===== src/rtl/cu_pkg.sv =====
// cu_pkg: opcodes, state encoding and datapath select codes shared by the control unit.
package cu_pkg;
    localparam logic [3:0] OP_ALU     = 4'h0;
    localparam logic [3:0] OP_ALU_IMM = 4'h1;
    localparam logic [3:0] OP_LOAD    = 4'h2;
    localparam logic [3:0] OP_STORE   = 4'h3;
    localparam logic [3:0] OP_BR      = 4'h4;
    localparam logic [3:0] OP_BMI     = 4'h5;
    localparam logic [3:0] OP_BPL     = 4'h6;
    localparam logic [3:0] OP_BZ      = 4'h7;
    localparam logic [3:0] OP_MOVE    = 4'h8;
    localparam logic [3:0] OP_CMOV    = 4'h9;
    localparam logic [3:0] OP_BAD     = 4'hA;
    localparam logic [3:0] OP_NOP     = 4'hE;
    localparam logic [3:0] OP_HALT    = 4'hF;

    localparam logic [2:0] S_FETCH     = 3'd0;
    localparam logic [2:0] S_DECODE    = 3'd1;
    localparam logic [2:0] S_EXECUTE   = 3'd2;
    localparam logic [2:0] S_MEM_WAIT  = 3'd3;
    localparam logic [2:0] S_WRITEBACK = 3'd4;
    localparam logic [2:0] S_HALTED    = 3'd5;
    localparam logic [2:0] S_FAULT     = 3'd6;

    typedef enum logic [1:0] {DS_ALU = 2'b00, DS_MEM = 2'b01, DS_CMOV = 2'b10} datasel_e;
    typedef enum logic [2:0] {BR_NONE, BR_BR, BR_BMI, BR_BPL, BR_BZ} branch_e;

    // Branch opcodes 4..7 map onto branch codes 1..4.
    function automatic logic [2:0] branch_code(input logic [3:0] op);
        return 3'(op - 4'd3);
    endfunction
endpackage


===== src/rtl/control_unit_mc_if.sv =====
// control_unit_mc_if: handshake, opcode and strobe bundle between the control unit and the datapath.
interface control_unit_mc_if #(parameter int OP_W = 4, parameter int CNT_W = 16);
    logic            cont, imem_ready, dmem_ready;
    logic [OP_W-1:0] op_code;
    logic            imem_req, ir_load, loadPC, writeReg, MemEn, MemWen, IMMsel, halted, fault;
    logic [1:0]      DataSel;
    logic [2:0]      BRANCH, state_o;
    logic [CNT_W-1:0] instr_count;

    modport slave (
        input  cont, op_code, imem_ready, dmem_ready,
        output imem_req, ir_load, loadPC, writeReg, MemEn, MemWen, IMMsel, DataSel, BRANCH,
               halted, fault, state_o, instr_count
    );
    modport master (
        output cont, op_code, imem_ready, dmem_ready,
        input  imem_req, ir_load, loadPC, writeReg, MemEn, MemWen, IMMsel, DataSel, BRANCH,
               halted, fault, state_o, instr_count
    );
endinterface


===== src/rtl/cu_timeout_ctr.sv =====
// cu_timeout_ctr: counts data-memory wait cycles and flags the last allowed one.
module cu_timeout_ctr #(parameter int MEM_TIMEOUT = 15) (
    input  logic clk,
    input  logic reset,
    input  logic clr_i,
    input  logic en_i,
    output logic expire_o
);
    localparam int W = MEM_TIMEOUT < 2 ? 1 : $clog2(MEM_TIMEOUT);
    localparam logic [W-1:0] LAST = W'(MEM_TIMEOUT == 0 ? 0 : MEM_TIMEOUT - 1);

    logic [W-1:0] cnt_q;

    always_ff @(posedge clk or posedge reset)
        if (reset) cnt_q <= '0;
        else if (clr_i) cnt_q <= '0;
        else if (en_i) cnt_q <= cnt_q + 1'b1;

    assign expire_o = MEM_TIMEOUT != 0 && cnt_q == LAST;
endmodule


===== src/rtl/control_unit_mc.sv =====
// control_unit_mc: multi-cycle FETCH/DECODE/EXECUTE/WRITEBACK sequencer with memory waits,
// timeout fault, edge-resumed HALT and a retired-instruction counter.
module control_unit_mc
    import cu_pkg::*;
#(
    parameter int OP_W         = 4,
    parameter int CNT_W        = 16,
    parameter int MEM_TIMEOUT  = 15,
    parameter bit TRAP_ILLEGAL = 1
) (
    input logic clk,
    input logic reset,
    control_unit_mc_if.slave bus
);
    logic [2:0]       state_q, state_d;
    logic [OP_W-1:0]  op_q;
    logic             cont_q;
    logic [CNT_W-1:0] count_q;
    logic [3:0]       op;
    logic             is_mem, is_store, in_wait, expire;

    // Any set bit above the 4-bit opcode space makes the opcode illegal.
    assign op       = |(op_q >> 4) ? OP_BAD : op_q[3:0];
    assign is_store = op == OP_STORE;
    assign is_mem   = op == OP_LOAD || is_store;
    assign in_wait  = state_q == S_MEM_WAIT;

    cu_timeout_ctr #(.MEM_TIMEOUT(MEM_TIMEOUT)) u_timeout (
        .clk(clk),
        .reset(reset),
        .clr_i(!in_wait || bus.dmem_ready),
        .en_i(in_wait),
        .expire_o(expire)
    );

    always_comb begin
        state_d      = state_q;
        bus.imem_req = 1'b0;
        bus.ir_load  = 1'b0;
        bus.loadPC   = 1'b0;
        bus.writeReg = 1'b0;
        bus.MemEn    = 1'b0;
        bus.MemWen   = 1'b0;
        bus.IMMsel   = 1'b0;
        bus.DataSel  = DS_ALU;
        bus.BRANCH   = BR_NONE;
        bus.halted   = 1'b0;
        bus.fault    = 1'b0;
        case (state_q)
            S_FETCH: begin
                bus.imem_req = 1'b1;
                bus.ir_load  = bus.imem_ready;
                state_d      = bus.imem_ready ? S_DECODE : S_FETCH;
            end
            S_DECODE: state_d = S_EXECUTE;
            S_EXECUTE: begin
                state_d    = S_FETCH;
                bus.loadPC = 1'b1;
                case (op)
                    OP_ALU, OP_ALU_IMM, OP_MOVE, OP_CMOV: begin
                        bus.writeReg = 1'b1;
                        bus.IMMsel   = op == OP_ALU_IMM;
                        bus.DataSel  = op == OP_CMOV ? DS_CMOV : DS_ALU;
                    end
                    OP_BR, OP_BMI, OP_BPL, OP_BZ: begin
                        bus.IMMsel = 1'b1;
                        bus.BRANCH = branch_code(op);
                    end
                    OP_HALT: begin
                        bus.loadPC = 1'b0;
                        state_d    = S_HALTED;
                    end
                    OP_LOAD, OP_STORE, OP_NOP: ;
                    default: if (TRAP_ILLEGAL) begin
                        bus.loadPC = 1'b0;
                        state_d    = S_FAULT;
                    end
                endcase
            end
            S_MEM_WAIT: ;
            S_WRITEBACK: begin
                bus.writeReg = 1'b1;
                bus.DataSel  = DS_MEM;
                bus.loadPC   = 1'b1;
                state_d      = S_FETCH;
            end
            S_HALTED: begin
                bus.halted = 1'b1;
                bus.loadPC = bus.cont & ~cont_q;
                state_d    = bus.cont & ~cont_q ? S_FETCH : S_HALTED;
            end
            S_FAULT: bus.fault = 1'b1;
            default: state_d = S_FAULT;
        endcase
        // Memory access looks identical whether issued in EXECUTE or still waiting.
        if ((state_q == S_EXECUTE || in_wait) && is_mem) begin
            bus.MemEn  = 1'b1;
            bus.MemWen = is_store;
            bus.IMMsel = 1'b1;
            bus.loadPC = bus.dmem_ready && is_store;
            state_d    = bus.dmem_ready ? (is_store ? S_FETCH : S_WRITEBACK)
                                        : (in_wait && expire ? S_FAULT : S_MEM_WAIT);
        end
    end

    always_ff @(posedge clk or posedge reset)
        if (reset) begin
            state_q <= S_FETCH;
            op_q    <= OP_W'(OP_NOP);
            cont_q  <= 1'b0;
            count_q <= '0;
        end else begin
            state_q <= state_d;
            cont_q  <= bus.cont;
            if (state_q == S_DECODE) op_q <= bus.op_code;
            count_q <= count_q + CNT_W'(bus.loadPC);
        end

    assign bus.state_o     = state_q;
    assign bus.instr_count = count_q;
endmodule


===== src/flat_wrapper.sv =====
// flat-port wrapper written by rule: the top's interface ports become plain ports
module control_unit_mc_flat import cu_pkg::*;
#(
    parameter int OP_W         = 4,
    parameter int CNT_W        = 16,
    parameter int MEM_TIMEOUT  = 15,
    parameter bit TRAP_ILLEGAL = 1
)
  (clk, reset, bus_cont, bus_op_code, bus_imem_ready, bus_dmem_ready, bus_imem_req, bus_ir_load, bus_loadPC, bus_writeReg, bus_MemEn, bus_MemWen, bus_IMMsel, bus_DataSel, bus_BRANCH, bus_halted, bus_fault, bus_state_o, bus_instr_count);
  control_unit_mc_if #(.OP_W(OP_W), .CNT_W(CNT_W)) bus_i ();
  input logic clk;
  input logic reset;
  input wire logic [$bits(bus_i.cont)-1:0] bus_cont;
  input wire logic [$bits(bus_i.op_code)-1:0] bus_op_code;
  input wire logic [$bits(bus_i.imem_ready)-1:0] bus_imem_ready;
  input wire logic [$bits(bus_i.dmem_ready)-1:0] bus_dmem_ready;
  output wire logic [$bits(bus_i.imem_req)-1:0] bus_imem_req;
  output wire logic [$bits(bus_i.ir_load)-1:0] bus_ir_load;
  output wire logic [$bits(bus_i.loadPC)-1:0] bus_loadPC;
  output wire logic [$bits(bus_i.writeReg)-1:0] bus_writeReg;
  output wire logic [$bits(bus_i.MemEn)-1:0] bus_MemEn;
  output wire logic [$bits(bus_i.MemWen)-1:0] bus_MemWen;
  output wire logic [$bits(bus_i.IMMsel)-1:0] bus_IMMsel;
  output wire logic [$bits(bus_i.DataSel)-1:0] bus_DataSel;
  output wire logic [$bits(bus_i.BRANCH)-1:0] bus_BRANCH;
  output wire logic [$bits(bus_i.halted)-1:0] bus_halted;
  output wire logic [$bits(bus_i.fault)-1:0] bus_fault;
  output wire logic [$bits(bus_i.state_o)-1:0] bus_state_o;
  output wire logic [$bits(bus_i.instr_count)-1:0] bus_instr_count;
  assign bus_i.cont = bus_cont;
  assign bus_i.op_code = bus_op_code;
  assign bus_i.imem_ready = bus_imem_ready;
  assign bus_i.dmem_ready = bus_dmem_ready;
  assign bus_imem_req = bus_i.imem_req;
  assign bus_ir_load = bus_i.ir_load;
  assign bus_loadPC = bus_i.loadPC;
  assign bus_writeReg = bus_i.writeReg;
  assign bus_MemEn = bus_i.MemEn;
  assign bus_MemWen = bus_i.MemWen;
  assign bus_IMMsel = bus_i.IMMsel;
  assign bus_DataSel = bus_i.DataSel;
  assign bus_BRANCH = bus_i.BRANCH;
  assign bus_halted = bus_i.halted;
  assign bus_fault = bus_i.fault;
  assign bus_state_o = bus_i.state_o;
  assign bus_instr_count = bus_i.instr_count;
  control_unit_mc #(.OP_W(OP_W), .CNT_W(CNT_W), .MEM_TIMEOUT(MEM_TIMEOUT), .TRAP_ILLEGAL(TRAP_ILLEGAL)) u_core (.clk(clk), .reset(reset), .bus(bus_i));
endmodule

===== config.mk =====
export PLATFORM = ihp-sg13g2
export DESIGN_NAME = control_unit_mc_flat
export DESIGN_NICKNAME = d
export VERILOG_FILES = /design/src/rtl/cu_pkg.sv /design/src/rtl/control_unit_mc_if.sv /design/src/rtl/cu_timeout_ctr.sv /design/src/rtl/control_unit_mc.sv /design/src/flat_wrapper.sv
export SDC_FILE = /design/constraint.sdc
export NUM_CORES = 1
export LEC_CHECK = 0
export BUFFER_PORTS_ARGS = -buffer_cell sg13g2_buf_2
export CAP_MARGIN = 0
export CORE_MARGIN = 17
export CORE_UTILIZATION = 50
export DETAILED_ROUTE_END_ITERATION = 16
export PLACE_DENSITY = 0.74
export RECOVER_POWER = 50
export SLEW_MARGIN = 20
export SYNTH_ARGS = -nofsm -noshare
export SYNTH_HDL_FRONTEND = slang
export SYNTH_SLANG_ARGS = --single-unit

===== constraint.sdc =====
create_clock -name clk -period 1.55 [get_ports clk]
set_clock_uncertainty 0.2 [all_clocks]
set_input_delay 0.0775 -clock clk [delete_from_list [all_inputs] [get_ports clk]]
set_output_delay 0.0775 -clock clk [all_outputs]
set_load 0.03 [all_outputs]

After elaboration in Yosys (flattened, before gate mapping):

Cells that the tools add are included.

* logic and storage cells: 72
* register bits after elaboration: 28
* input bits: 9
* output and inout bits: 33

* equal/unequal tests: 19
* add/sub/neg operators: 3
* muxes and demuxes: 29
* bitwise operators: 2
* reductions and logical operators: 14

Operator list (count)
* $mux W3: 7
* $eq A4 B4 Y1 const B: 5
* $pmux W3 S6: 1
* $add A16 B1 Y16: 1
* $eq A4 B3 Y1 const B: 4
* $mux W1: 12
* $reduce_or A11 Y1: 1
* $eq A3 B3 Y1 const B: 3
* $eq A4 B2 Y1 const B: 2
* $mux W4: 2
* $reduce_or A4 Y1: 2
* $eq A3 B2 Y1 const B: 2
* $pmux W3 S2: 1
* $add A4 B1 Y4 const B: 1
* $eq A4 B1 Y1 const B: 1
* $logic_not A4 Y1: 1
* $mux W2: 2
* $pmux W1 S2: 2
* $pmux W2 S2: 1
* $eq A3 B1 Y1 const B: 1
* $logic_and A1 B1 Y1: 3
* $logic_not A3 Y1: 1
* $logic_or A1 B1 Y1: 3
* $pmux W1 S3: 1
* 7 further kinds: 7

Logic depth before layout (Yosys ltp):

Gate-level depths: netlist (run 1).

* depth after elaboration: 6
* depth in mapped cells: 9
* gate-level depth less buffers: 6

Cells and area by module:

A second synthesis (run 1) with hierarchy kept.

* cells, all modules: 167
* area total of the unflattened synthesis: 2901.2 um^2

By module, submodules not included
* control_unit_mc: area an instance 2565.5 um^2, instances 1, cells each 149, seq. area each 1175.7 um^2
* cu_timeout_ctr: area an instance 335.7 um^2, instances 1, cells each 18, seq. area each 196.0 um^2

Least setup slack after synthesis (run 1):

OpenSTA, ideal clock, no wires.

* path type: register to register
* start: register u_core.state_q[1], in the netlist u_core.bus.state_o[1]
* end: register u_core.count_q[0], in the netlist u_core.bus.instr_count[0]
* library setup time: 0.138 ns
* required time: 1.212 ns
* buffers on the path: 2
* cell stages (with the launch flop): 9
* data arrival time: 1.301 ns
* period minus slack after synthesis: 1.639 ns
* slack: -0.089 ns
* path through: dfrbpq_1 > nand3b_1 > or2_2 > inv_4 > a221oi_1 > buf_4 > buf_8 > nor2_1 > xnor2_1

* cells in the longest elaborated chain, start to end: 5
* elaborated cells between the ends (all ways): 9
* classes of those cells: add/sub (1); eq/ne (4); mux (2); reduce/logical (2)

RTL lines
* from (decl): line control_unit_mc.sv:15 `logic [2:0] state_q, state_d;`
* from (signal assigned): line control_unit_mc.sv:113 `state_q <= state_d;`
* parallel branches: the longest is 3 deep, another holds $eq A3 B3 Y1
* $mux W1 (*): line control_unit_mc.sv:96 `if ((state_q == S_EXECUTE || in_wait) && is_mem) begin`
* via bus_loadPC: line flat_wrapper.sv:19 `output wire logic [$bits(bus_i.loadPC)-1:0] bus_loadPC;`
* $add A16 B1 Y16 (*): line control_unit_mc.sv:116 `count_q <= count_q + CNT_W'(bus.loadPC);`
* to (signal assigned): line control_unit_mc.sv:116
* to (decl): line control_unit_mc.sv:18 `logic [CNT_W-1:0] count_q;`

Mark *: on every way through the listed nets, which the timed path passes.
A chain may end at the register's enable or synchronous reset.

Worst setup path in the final report (run 1):

* start: register u_core.state_q[2], in the netlist u_core.bus.state_o[2]
* end: register u_core.count_q[13], in the netlist u_core.bus.instr_count[13]

* cells in the longest elaborated chain, start to end: 5
* elaborated cells between the ends (all ways): 9
* classes of those cells: add/sub (1); eq/ne (4); mux (2); reduce/logical (2)

RTL lines (line)
* parallel branches: the longest is 3 deep, another holds $eq A3 B3 Y1
* $mux W1 (*): control_unit_mc.sv:96
* $add A16 B1 Y16 (*): control_unit_mc.sv:116

Every way passes the cells marked *.

==> results of run 1 <==
-- power groups by stage --
stage	Clock, W	Sequential [W]	Combinational [W]
finish	0.000262	0.00132	0.00104
global route	0.000293	0.00134	0.00113
CTS	0.000270	0.00132	0.00103
detailed placement	0	0.00134	0.00101
global placement	0	0.00133	0.000998
floorplan	0	0.00142	0.000653
-- placed cells by master (no fill, tap or decap) --
cell type,count
a21o_1,1
a21oi_1,4
a21oi_2,1
a221oi_1,1
a22oi_1,2
and2_1,3
and2_2,1
and4_1,1
buf_1,38
buf_2,24
buf_4,7
buf_8,1
dfrbpq_1,26
dfrbpq_2,2
dlygate4sd3_1,7
inv_1,10
inv_4,1
mux2_1,1
nand2_1,15
nand2b_1,4
nand2b_2,1
nand3_1,6
nand3b_1,4
nand4_1,2
nor2_1,10
nor2_2,1
nor2b_1,2
nor3_1,13
nor4_1,4
nor4_2,6
o21ai_1,8
or2_1,2
or2_2,1
or3_1,1
or3_2,1
xnor2_1,8
xor2_1,12
-- flip-flops by register name, summed over array words and instances (netlist names) --
| name | count |
|---|---|
| u_core.bus.state_o | 3 |
| u_core.op | 4 |
| u_core.u_timeout.cnt_q | 4 |
| u_core.cont_q | 1 |
| u_core.bus.instr_count | 16 |
-- Yosys cell counts --
| cell type | instances |
|---|---|
| nor2_1 | 11 |
| or2_2 | 1 |
| nor3_1 | 13 |
| inv_4 | 1 |
| nand3b_1 | 4 |
| nand3_1 | 6 |
| buf_4 | 2 |
| a21oi_2 | 1 |
| nor4_2 | 6 |
| nand2b_1 | 4 |
| buf_8 | 3 |
| xnor2_1 | 8 |
| a221oi_1 | 1 |
| and4_1 | 1 |
| or2_1 | 2 |
| nor2b_1 | 2 |
| inv_1 | 10 |
| buf_1 | 3 |
| mux2_1 | 1 |
| a22oi_1 | 2 |
| or3_1 | 1 |
| a21oi_1 | 4 |
| nor4_1 | 4 |
| dfrbpq_1 | 28 |
| nand2_1 | 15 |
| o21ai_1 | 8 |
| a21o_1 | 1 |
| and2_1 | 4 |
| xor2_1 | 12 |
| nand2b_2 | 1 |
| nand4_1 | 2 |
| or3_2 | 1 |
-- routing by layer --
metal   wire [um]  up-vias  global-route usage
Metal2       2958      580              0.1594
Metal3       1974       13             0.08794
Metal1          -      712                   -
Metal5          0        -                   0
Metal4         58        0                   0
-- worst max-delay path: stages (launching register included) --
cell,delay [ns]
dfrbpq_1,0.21
nand3b_1,0.14
or2_2,0.19
a21oi_2,0.15
buf_1,0.12
buf_1,0.15
nor4_2,0.09
xor2_1,0.11
-- kinds of logic (layout without fill, tap and decap cells) --
family	count (synthesis)	after routing
and+or+nand+nor	78	78
DFF	28	28
xor gates and xnor gates	20	20
buffers and inverters	19	88
AOI/OAI and AO/OA	17	17
muxes	1	1
-- repair_timing --
action                     in CTS  in global routing
pin swaps                       1                  8
setup endpoints to repair       2                  7
hold buffers                    7                  0
hold endpoints to repair       11                  0
resized for setup               2                  4
setup buffers                   0                  6
-- stage by stage --
step | total power, W | std cells | util
4_1_cts | 0.002621 | 226 | 0.6394
5_1_grt | 0.002768 | 232 | 0.6445
6_report | 0.002621 | 232 | 0.6445
2_1_floorplan | 0.002076 | 163 | -
3_3_place_gp | 0.002325 | 214 | 0.6037
3_5_place_dp | 0.002348 | 214 | 0.6037
-- cell type report --
type                       instances  area [um^2]
fill                             293         1900
clock buffer                       5        72.58
inverter                          11        65.32
multi-input combinational        116         1270
sequential                        28         1375
timing repair buffer              72        660.4
-- how the worst max path moves through the flow --
| stage | from | end | slack [ns] | cells past startpoint |
|---|---|---|---|---|
| final | u_core.bus.state_o[2] | u_core.bus.instr_count[13] | 0.08 | 7 |
| after global routing | u_core.bus.state_o[2] | u_core.bus.instr_count[13] | -0.01 | 7 |
| after CTS | u_core.op[1] | u_core.bus.instr_count[13] | 0.02 | 7 |
| after detailed placement | u_core.op[1] | u_core.bus.instr_count[13] | 0.006 | 7 |
| after global placement | u_core.op[1] | u_core.bus.instr_count[15] | 0.09 | 7 |
| after floorplan | u_core.bus.state_o[1] | u_core.bus.instr_count[0] | 0.05 | 8 |
==> reports/qor.yml, run 1 <==
clk_pin_slew_ns: 0.05
r2r_start: "u_core.bus.state_o[2]"
finalWirelength_um: 4990
status: "finished clean"
setup_violations: 0
finalMaxSlewViolations: 0
rows: 19
synth_top_area_cell: "dfrbpq_1"
gp_congestion: 0.5063
floorplan.initialDensity: 0.5284
r2r_slack_ns: 0.08
netlist_instances: 163
min_period_ns: 1.472
slew_headroom: 0.8803
grt_pass1_wl_um: 8215
ys_warn_count: 1
area_growth_pct: 21.98
clk_path_buf_depth: 2
min_to: "u_core.bus.state_o[0]"
holdWs_ns: 0.01729
arrival_ns: 1.34
worst_pin_slew_ns: 0.3002
pre_cts_ws_ns: 0.005812
grtUsageTotal: 0.05939
via_count: 1305
cts-root-buf: "buf_4"
grt_pass1_vias: 1369
totalNegativeSetupSlack_ns: 0
yosys.area.top_type_share: 0.4859
fin_ws_ns: 0.07754
power_frac_clock: 0.100
hold_class: "input port to flip-flop"
die-area_um2: 11910
drt_pass1_iterations: 4
drive_gt1_frac: 0.2026
worstHoldPathCells: 5
internal_power_w: 0.001745
design_area_um2: 3444
seq_power_share: 0.505
route.detailed.drc: 0
die_w_um: 109.1
finalCritPeriodShare: 0.9500
synthSimpleGateAreaFrac: 0.2776
p_per_area_nw_per_um2: 761.2
nWellTaps: 0
wl_per_cell_um: 21.51
swShare: 0.3344
cts_tree: "built"
ios: 42
ys_top_cells_by_area: "dfrbpq_1 49%, xor2_1 6.2%, nor4_2 4.6%"
crit_type: "flip-flop to flip-flop"
synth.avg_cell_area_um2: 17.32
drv_cap: 0
r2r-end: "u_core.bus.instr_count[13]"
vdd_drop_max_uv: 7884
cp_max_fo: 6
yosys-mux-area-fraction: 0.006427
finalHoldViolCount: 0
die_h_um: 109.1
port_buffers: 41
worstSetupEndpointType: "flip-flop"
p_switching_w: 0.0008765
synth_area_um2: 2823
cts-htree-levels: 2
critPathLaunchType: "flip-flop"
syn_nets: 172
numCtsBuffers: 5
synth_xor_area_frac: 0.1028
p_leak_nw: 134.8
synth-compound-area-share: 0.06103
detail-route-antenna-nets: 0
drtIter0Drc: 64
worstHoldStart: "bus_imem_ready"
ys_ff_latch: 28
combPwrFrac: 0.395
fmax_mhz: 679.1
overflow: 0
cts_sinks: 28
clock_latency_ns: 0.19
ys_types: 32
core_area_um2: 5343
antenna_found_initial: 0
vias_per_cell: 5.625
dpl_cell_area_um2: 3226
seq_area_frac_synth: 0.4859
grt_max_degree: 9
critPathRequiredTime_ns: 1.42
layout.nets: 243
num_antenna_cells: 0
hpwlAfterDp_um: 3985
drv_fanout: 0
synth_comb_area_leader: "simple AND/OR/NAND/NOR gates"
reg2reg_depth: 7
Power figures use the tool's default switching activity.
==> run 2: changes to the inputs <==
==> constraint.sdc (replaced) <==
create_clock -name clk -period 1.78 [get_ports clk]
set_clock_uncertainty 0.2 [all_clocks]
set_input_delay 0.089 -clock clk [delete_from_list [all_inputs] [get_ports clk]]
set_output_delay 0.089 -clock clk [all_outputs]
set_load 0.03 [all_outputs]
==> run 2 against run 1 <==
  * Highest routed layer unchanged
  * Worst setup slack better by 0.072 ns
  * Routed wire length down 1.1%
  * Combinational power is 24% lower
  * Final area fell by 3.6%
  * Clock-buffer cell count stayed put
  * Sequential power down 11%
  * First-iteration DRC count decreased by 20%
  * Die area is the same
  * Critical path depth decreased by 1
==> reports/qor.yml, run 2 (synthesis gave the netlist of run 1 again) <==
status: "finished clean"
worstHoldPathCells: 5  # unchanged
rsz0062_at_grt: "false"
cts_sinks: 28  # unchanged
grt_pass1_vias: 1301  # -5.0%
worstSetupEndpointType: "output pin"
grtUsageTotal: 0.06094  # +0.001547
nWellTaps: 0  # unchanged
cts_tree: "built"
num_antenna_cells: 0  # unchanged
clk_pin_slew_ns: 0.05  # about the same
cp_max_fo: 7  # +1
area_growth_pct: 17.61
min_period_ns: 1.630
wl_per_cell_um: 22.34  # +3.9%
hold_class: "input port to flip-flop"
finalWirelength_um: 4937  # -1.1%
detail-route-antenna-nets: 0  # unchanged
slew_headroom: 0.8845  # +0.004201
final_common_cell: "buf_1"
vdd_drop_max_uv: 3703  # -53%
finalMaxSlewViolations: 0  # unchanged
finalCritPeriodShare: 0.9158
die_w_um: 109.1  # unchanged
finalHoldViolCount: 0  # unchanged
antenna_found_initial: 0  # unchanged
nFillCells: 290  # -1.0%
drv_fanout: 0  # unchanged
fmax_mhz: 613.5
grt_max_degree: 9  # unchanged
setup_violations: 0  # unchanged
layout_common_cells: "32 x buf_1, 28 x dfrbpq_1, 22 x buf_2"
slowest_stage: "dfrbpq_1"
post-route-util: 0.6214  # -0.02309
floorplan.initialDensity: 0.5284  # unchanged
cts-htree-levels: 2  # unchanged
die-area_um2: 11910  # unchanged
core_area_um2: 5343  # unchanged
route.detailed.drc: 0  # unchanged
numCtsBuffers: 5  # unchanged
die_h_um: 109.1  # unchanged
largest_reg_flops: 16  # unchanged
p_leak_nw: 141.2  # +4.8%
p_per_area_nw_per_um2: 661.9  # -13%
worst_pin_slew_ns: 0.2896  # -0.01053 ns
clk_path_buf_depth: 2  # unchanged
reg2reg_depth: 7  # unchanged
critPathRequiredTime_ns: 1.49  # +0.07 ns
vias_per_cell: 5.701  # +1.4%
via_count: 1260  # -3.4%
crit_type: "flip-flop to output pin"
clock_latency_ns: 0.19  # about the same
dr_wl_metal4_um: 50  # -14%
totalNegativeSetupSlack_ns: 0  # unchanged
hpwlAfterDp_um: 3907  # -2.0%
ios: 42  # unchanged
route.metal3.wl_um: 1993  # +0.96%
gp_congestion: 0.5092  # +0.57%
arrival_ns: 1.34  # about the same
regArea_um2: 1372  # -0.26%
critPathLaunchType: "flip-flop"
port_buffers: 41  # unchanged
grt_pass1_wl_um: 8222  # about the same
drt_pass1_iterations: 4  # unchanged
cts-root-buf: "buf_4"
layout.nets: 232  # -4.5%
multi_input_area_um2: 1265  # -0.43%
path_cells: "or2_1 > o21ai_1 > a221oi_1 > buf_1 > nor2_1 > buf_2"
routedLengthmetal2_um: 2893  # -2.2%
drv_cap: 0  # unchanged
drive_gt1_frac: 0.1719  # -0.03064
rows: 19  # unchanged
overflow: 0  # unchanged
drtIter0Drc: 51  # -20%
critPathMaxStageDelay_ns: 0.26  # +0.05 ns
==> run 2: changes by cell type in the layout (fill, tap and decap cells not counted) <==
cell	change
nor2_1	+1
buf_8	-1
dfrbpq_1	+2
nor2_2	-1
buf_1	-6
and2_2	-1
buf_4	-2
and2_1	+1
dfrbpq_2	-2
buf_2	-2
==> run 2: final cells by class <==
class	count	share of cell area
inverter	11	0.01967
clock buffer	5	0.02186
sequential	28	0.4131
multi-input combinational	116	0.3809
timing repair buffer	61	0.1645
==> run 2: critical path: cells and delay by family (launching register included) <==
| kind | cells | cell delay [ns] |
|---|---|---|
| compound gates | 2 | 0.33 |
| buf+inv | 2 | 0.34 |
| flops | 1 | 0.26 |
| simple gates | 2 | 0.21 |
==> run 2: where the power goes <==
group | switching [W] | internal, W
registers | 0.000126 | 0.00105
clock network | 0.000124 | 0.000104
logic | 0.000497 | 0.000293
total | 0.000747 | 0.00145
==> run 2: final timing paths <==
path                                         endpoint                        from  slack (ns)
max                                        bus_loadPC                u_core.op[0]        0.15
min                             u_core.bus.state_o[0]              bus_imem_ready       0.007
max reg2reg                u_core.bus.instr_count[13]                u_core.op[0]        0.19
min reg2reg                u_core.bus.instr_count[15]  u_core.bus.instr_count[15]        0.09
max in group asynchronous   u_core.u_timeout.cnt_q[1]                       reset        0.56
min in group asynchronous   u_core.bus.instr_count[7]                       reset        0.33
==> run 2: repair_timing <==
item,CTS,global route
gates resized for setup,0,0
setup buffers,0,2
endpoints found under the setup margin,0,1
hold endpoints to repair,12,0
hold buffers,7,0
==> run 2: routing by layer <==
| layer | vias to the layer above | track usage | part of all wire |
|---|---|---|---|
| Metal5 | - | 0 | 0 |
| Metal1 | 694 | - | - |
| Metal2 | 552 | 0.1687 | 0.59 |
| Metal4 | 0 | 0 | 0.010 |
| Metal3 | 14 | 0.08645 | 0.40 |
==> run 2: per-stage QoR <==
step | setup slack (ns) | std cells | cell area, um^2 | power [W] | hold WS (ns)
after floorplan | 0.1406 | 163 | 2823 | 0.001804 | -0.07877
after global placement | 0.3142 | 207 | 3153 | 0.001961 | -0.01421
after detailed placement | 0.2262 | 207 | 3153 | 0.001980 | -0.007443
after CTS | 0.04194 | 219 | 3340 | 0.002220 | 0.003795
after global routing | 0.01020 | 221 | 3320 | 0.002329 | 0.03739
final | 0.1500 | 221 | 3320 | 0.002198 | 0.007410
==> run 3: changes to the inputs <==
--- a/config.mk
+++ b/config.mk
@@ -7,10 +7,11 @@
 export LEC_CHECK = 0
 export BUFFER_PORTS_ARGS = -buffer_cell sg13g2_buf_2
 export CAP_MARGIN = 0
+export CORE_ASPECT_RATIO = 1.5
 export CORE_MARGIN = 17
-export CORE_UTILIZATION = 50
+export CORE_UTILIZATION = 38
 export DETAILED_ROUTE_END_ITERATION = 16
-export PLACE_DENSITY = 0.74
+export PLACE_DENSITY = 0.58
 export RECOVER_POWER = 50
 export SLEW_MARGIN = 20
 export SYNTH_ARGS = -nofsm -noshare
==> run 3 against run 2 <==
  * Combinational power is essentially flat
  * Die area increased by 22%
  * Routed wire length grew 6.6%
  * Critical path depth did not move
  * Worst hold slack improved by 0.014 ns
  * Sequential share of layout area is 0.41 points higher
  * Via count is 3.1% higher
  * Critical endpoint unchanged
==> reports/qor.yml, run 3 (synthesis gave the netlist of run 1 again) <==
grtUsageTotal: 0.05151  # -0.009426
post-cts-setup-buffer-count: 0  # unchanged
multi_input_area_um2: 1265  # unchanged
p_switching_w: 0.0007555  # +1.1%
r2r_start: "u_core.bus.state_o[1]"
wl_per_cell_um: 24.26  # +8.6%
worst_pin_slew_ns: 0.2736  # -0.01605 ns
clk_path_buf_depth: 2  # unchanged
min_period_ns: 1.595  # -0.03536 ns
hold_class: "input port to asynchronous set/reset pin"
vias_per_cell: 5.986  # +5.0%
floorplan.initialDensity: 0.3947  # -0.1336
regArea_um2: 1372  # unchanged
clk_pin_slew_ns: 0.05  # about the same
totalPowerFinal_w: 0.002204  # +0.29%
slew_headroom: 0.8909  # +0.006402
cp_max_fo: 8  # +1
via_count: 1299  # +3.1%
finalWirelength_um: 5264  # +6.6%
fmax_mhz: 627.1  # +2.2%
gp_congestion: 0.4925  # -3.3%
p_leak_nw: 254.3  # +80%
hpwlAfterDp_um: 4142  # +6.0%
p_per_area_nw_per_um2: 670.4  # +1.3%
drt_pass1_iterations: 4  # unchanged
numCtsBuffers: 5  # unchanged
route.detailed.drc: 0  # unchanged
layout.nets: 228  # -1.7%
die_h_um: 139.6  # +28%
critPathRequiredTime_ns: 1.49  # about the same
r2r-end: "u_core.bus.instr_count[8]"
num_antenna_cells: 0  # unchanged
drv_cap: 0  # unchanged
power_frac_clock: 0.105  # about the same
reg2reg_depth: 7  # unchanged
crit_start: "u_core.bus.state_o[1]"
combPwrFrac: 0.360  # about the same
arrival_ns: 1.31  # -0.03 ns
rows: 27  # +8
largest_reg_flops: 16  # unchanged
port_buffers: 41  # unchanged
crit_type: "flip-flop to output pin"
finalHoldViolCount: 0  # unchanged
cts_tree: "built"
drive_gt1_frac: 0.1889  # +0.01699
grt_pass1_vias: 1285  # -1.2%
cts_sinks: 28  # unchanged
status: "finished clean"
grt_max_degree: 9  # unchanged
drtIter0Drc: 64  # +25%
swShare: 0.3428  # +0.002731
internal_power_w: 0.001448  # -0.14%
grt_pass1_wl_um: 8280  # +0.71%
critPathLaunchType: "flip-flop"
seq_power_share: 0.535  # -0.002
worstSetupEndpointType: "output pin"
final_common_cell: "dfrbpq_1"
rsz0062_at_grt: "false"
totalNegativeSetupSlack_ns: 0  # unchanged
overflow: 0  # unchanged
drv_fanout: 0  # unchanged
antenna_found_initial: 0  # unchanged
core_area_um2: 7152  # +34%
layout_common_cells: "28 x dfrbpq_1, 26 x buf_1, 25 x buf_2"
cts-htree-levels: 2  # unchanged
cts-root-buf: "buf_4"
r2r_slack_ns: 0.25  # +0.06 ns
clock_latency_ns: 0.20  # about the same
area_growth_pct: 16.45
critPathCapture: "bus_loadPC"
detail-route-antenna-nets: 0  # unchanged
setup_violations: 0  # unchanged
finalMaxSlewViolations: 0  # unchanged
nWellTaps: 0  # unchanged
die_w_um: 104.4  # -4.4%
vdd_drop_max_uv: 5405  # +46%
ios: 42  # unchanged
nFillCells: 449  # +55%
finalCritPeriodShare: 0.8959  # -0.01987
die-area_um2: 14570  # +22%
[run 3: routing by layer]
layer	GRT usage	wire, um	part of all wire
Metal5	0	0	0
Metal2	0.1358	2866	0.54
Metal3	0.07652	2315	0.44
Metal4	0.0006560	81	0.015
[run 3: worst max-delay path, cell delays in order, from the launching register on]
cell and delay (ns):
dfrbpq_1 0.27, nand3b_1 0.12, or2_2 0.19, a21oi_2 0.10, buf_1 0.20, nor2_1 0.11
buf_2 0.13
[run 3: cell type report]
cell class	count	area share
inverters	11	0.01987
clock buffers	5	0.02208
flip-flops and latches	28	0.4172
multi-input cells	116	0.3847
repair buffers	57	0.1562
[run 3: metrics by stage]
step / utilization / cell area [um^2] / hold slack, ns / setup WS [ns] / instances
after detailed placement: 0.4399 / 3146 / -0.009409 / 0.2674 / 206
final: 0.4597 / 3288 / 0.02134 / 0.1853 / 217
after global placement: 0.4399 / 3146 / -0.01189 / 0.3180 / 206
after CTS: 0.4637 / 3317 / 0.02218 / 0.1120 / 217
after global routing: 0.4597 / 3288 / 0.02962 / 0.03340 / 217
after floorplan: - / 2823 / -0.07877 / 0.1406 / 163
[run 3: power by group through the flow]
| stage | Clock [W] | Combinational, W | Sequential (W) |
|---|---|---|---|
| 2_1_floorplan | 0 | 0.000565 | 0.00124 |
| 3_3_place_gp | 0 | 0.000795 | 0.00118 |
| 3_5_place_dp | 0 | 0.000799 | 0.00119 |
| 4_1_cts | 0.000237 | 0.000811 | 0.00118 |
| 5_1_grt | 0.000259 | 0.000870 | 0.00120 |
| 6_report | 0.000231 | 0.000793 | 0.00118 |
[run 3: worst min path at each step]
stage	start	endpoint	slack, ns	depth (start not counted)
4_1_cts	bus_imem_ready	u_core.bus.state_o[0]	0.02	5
3_3_place_gp	bus_cont	u_core.cont_q	-0.01	1
3_5_place_dp	bus_cont	u_core.cont_q	-0.009	1
5_1_grt	bus_imem_ready	u_core.bus.state_o[0]	0.03	5
2_1_floorplan	bus_cont	u_core.cont_q	-0.08	0
6_report	reset	u_core.bus.instr_count[2]	0.02	2
[run 3: repair_timing]
item	CTS	global route
setup endpoints to repair	0	1
hold buffers	6	0
gates resized for setup	0	1
endpoints found under the hold margin	10	0
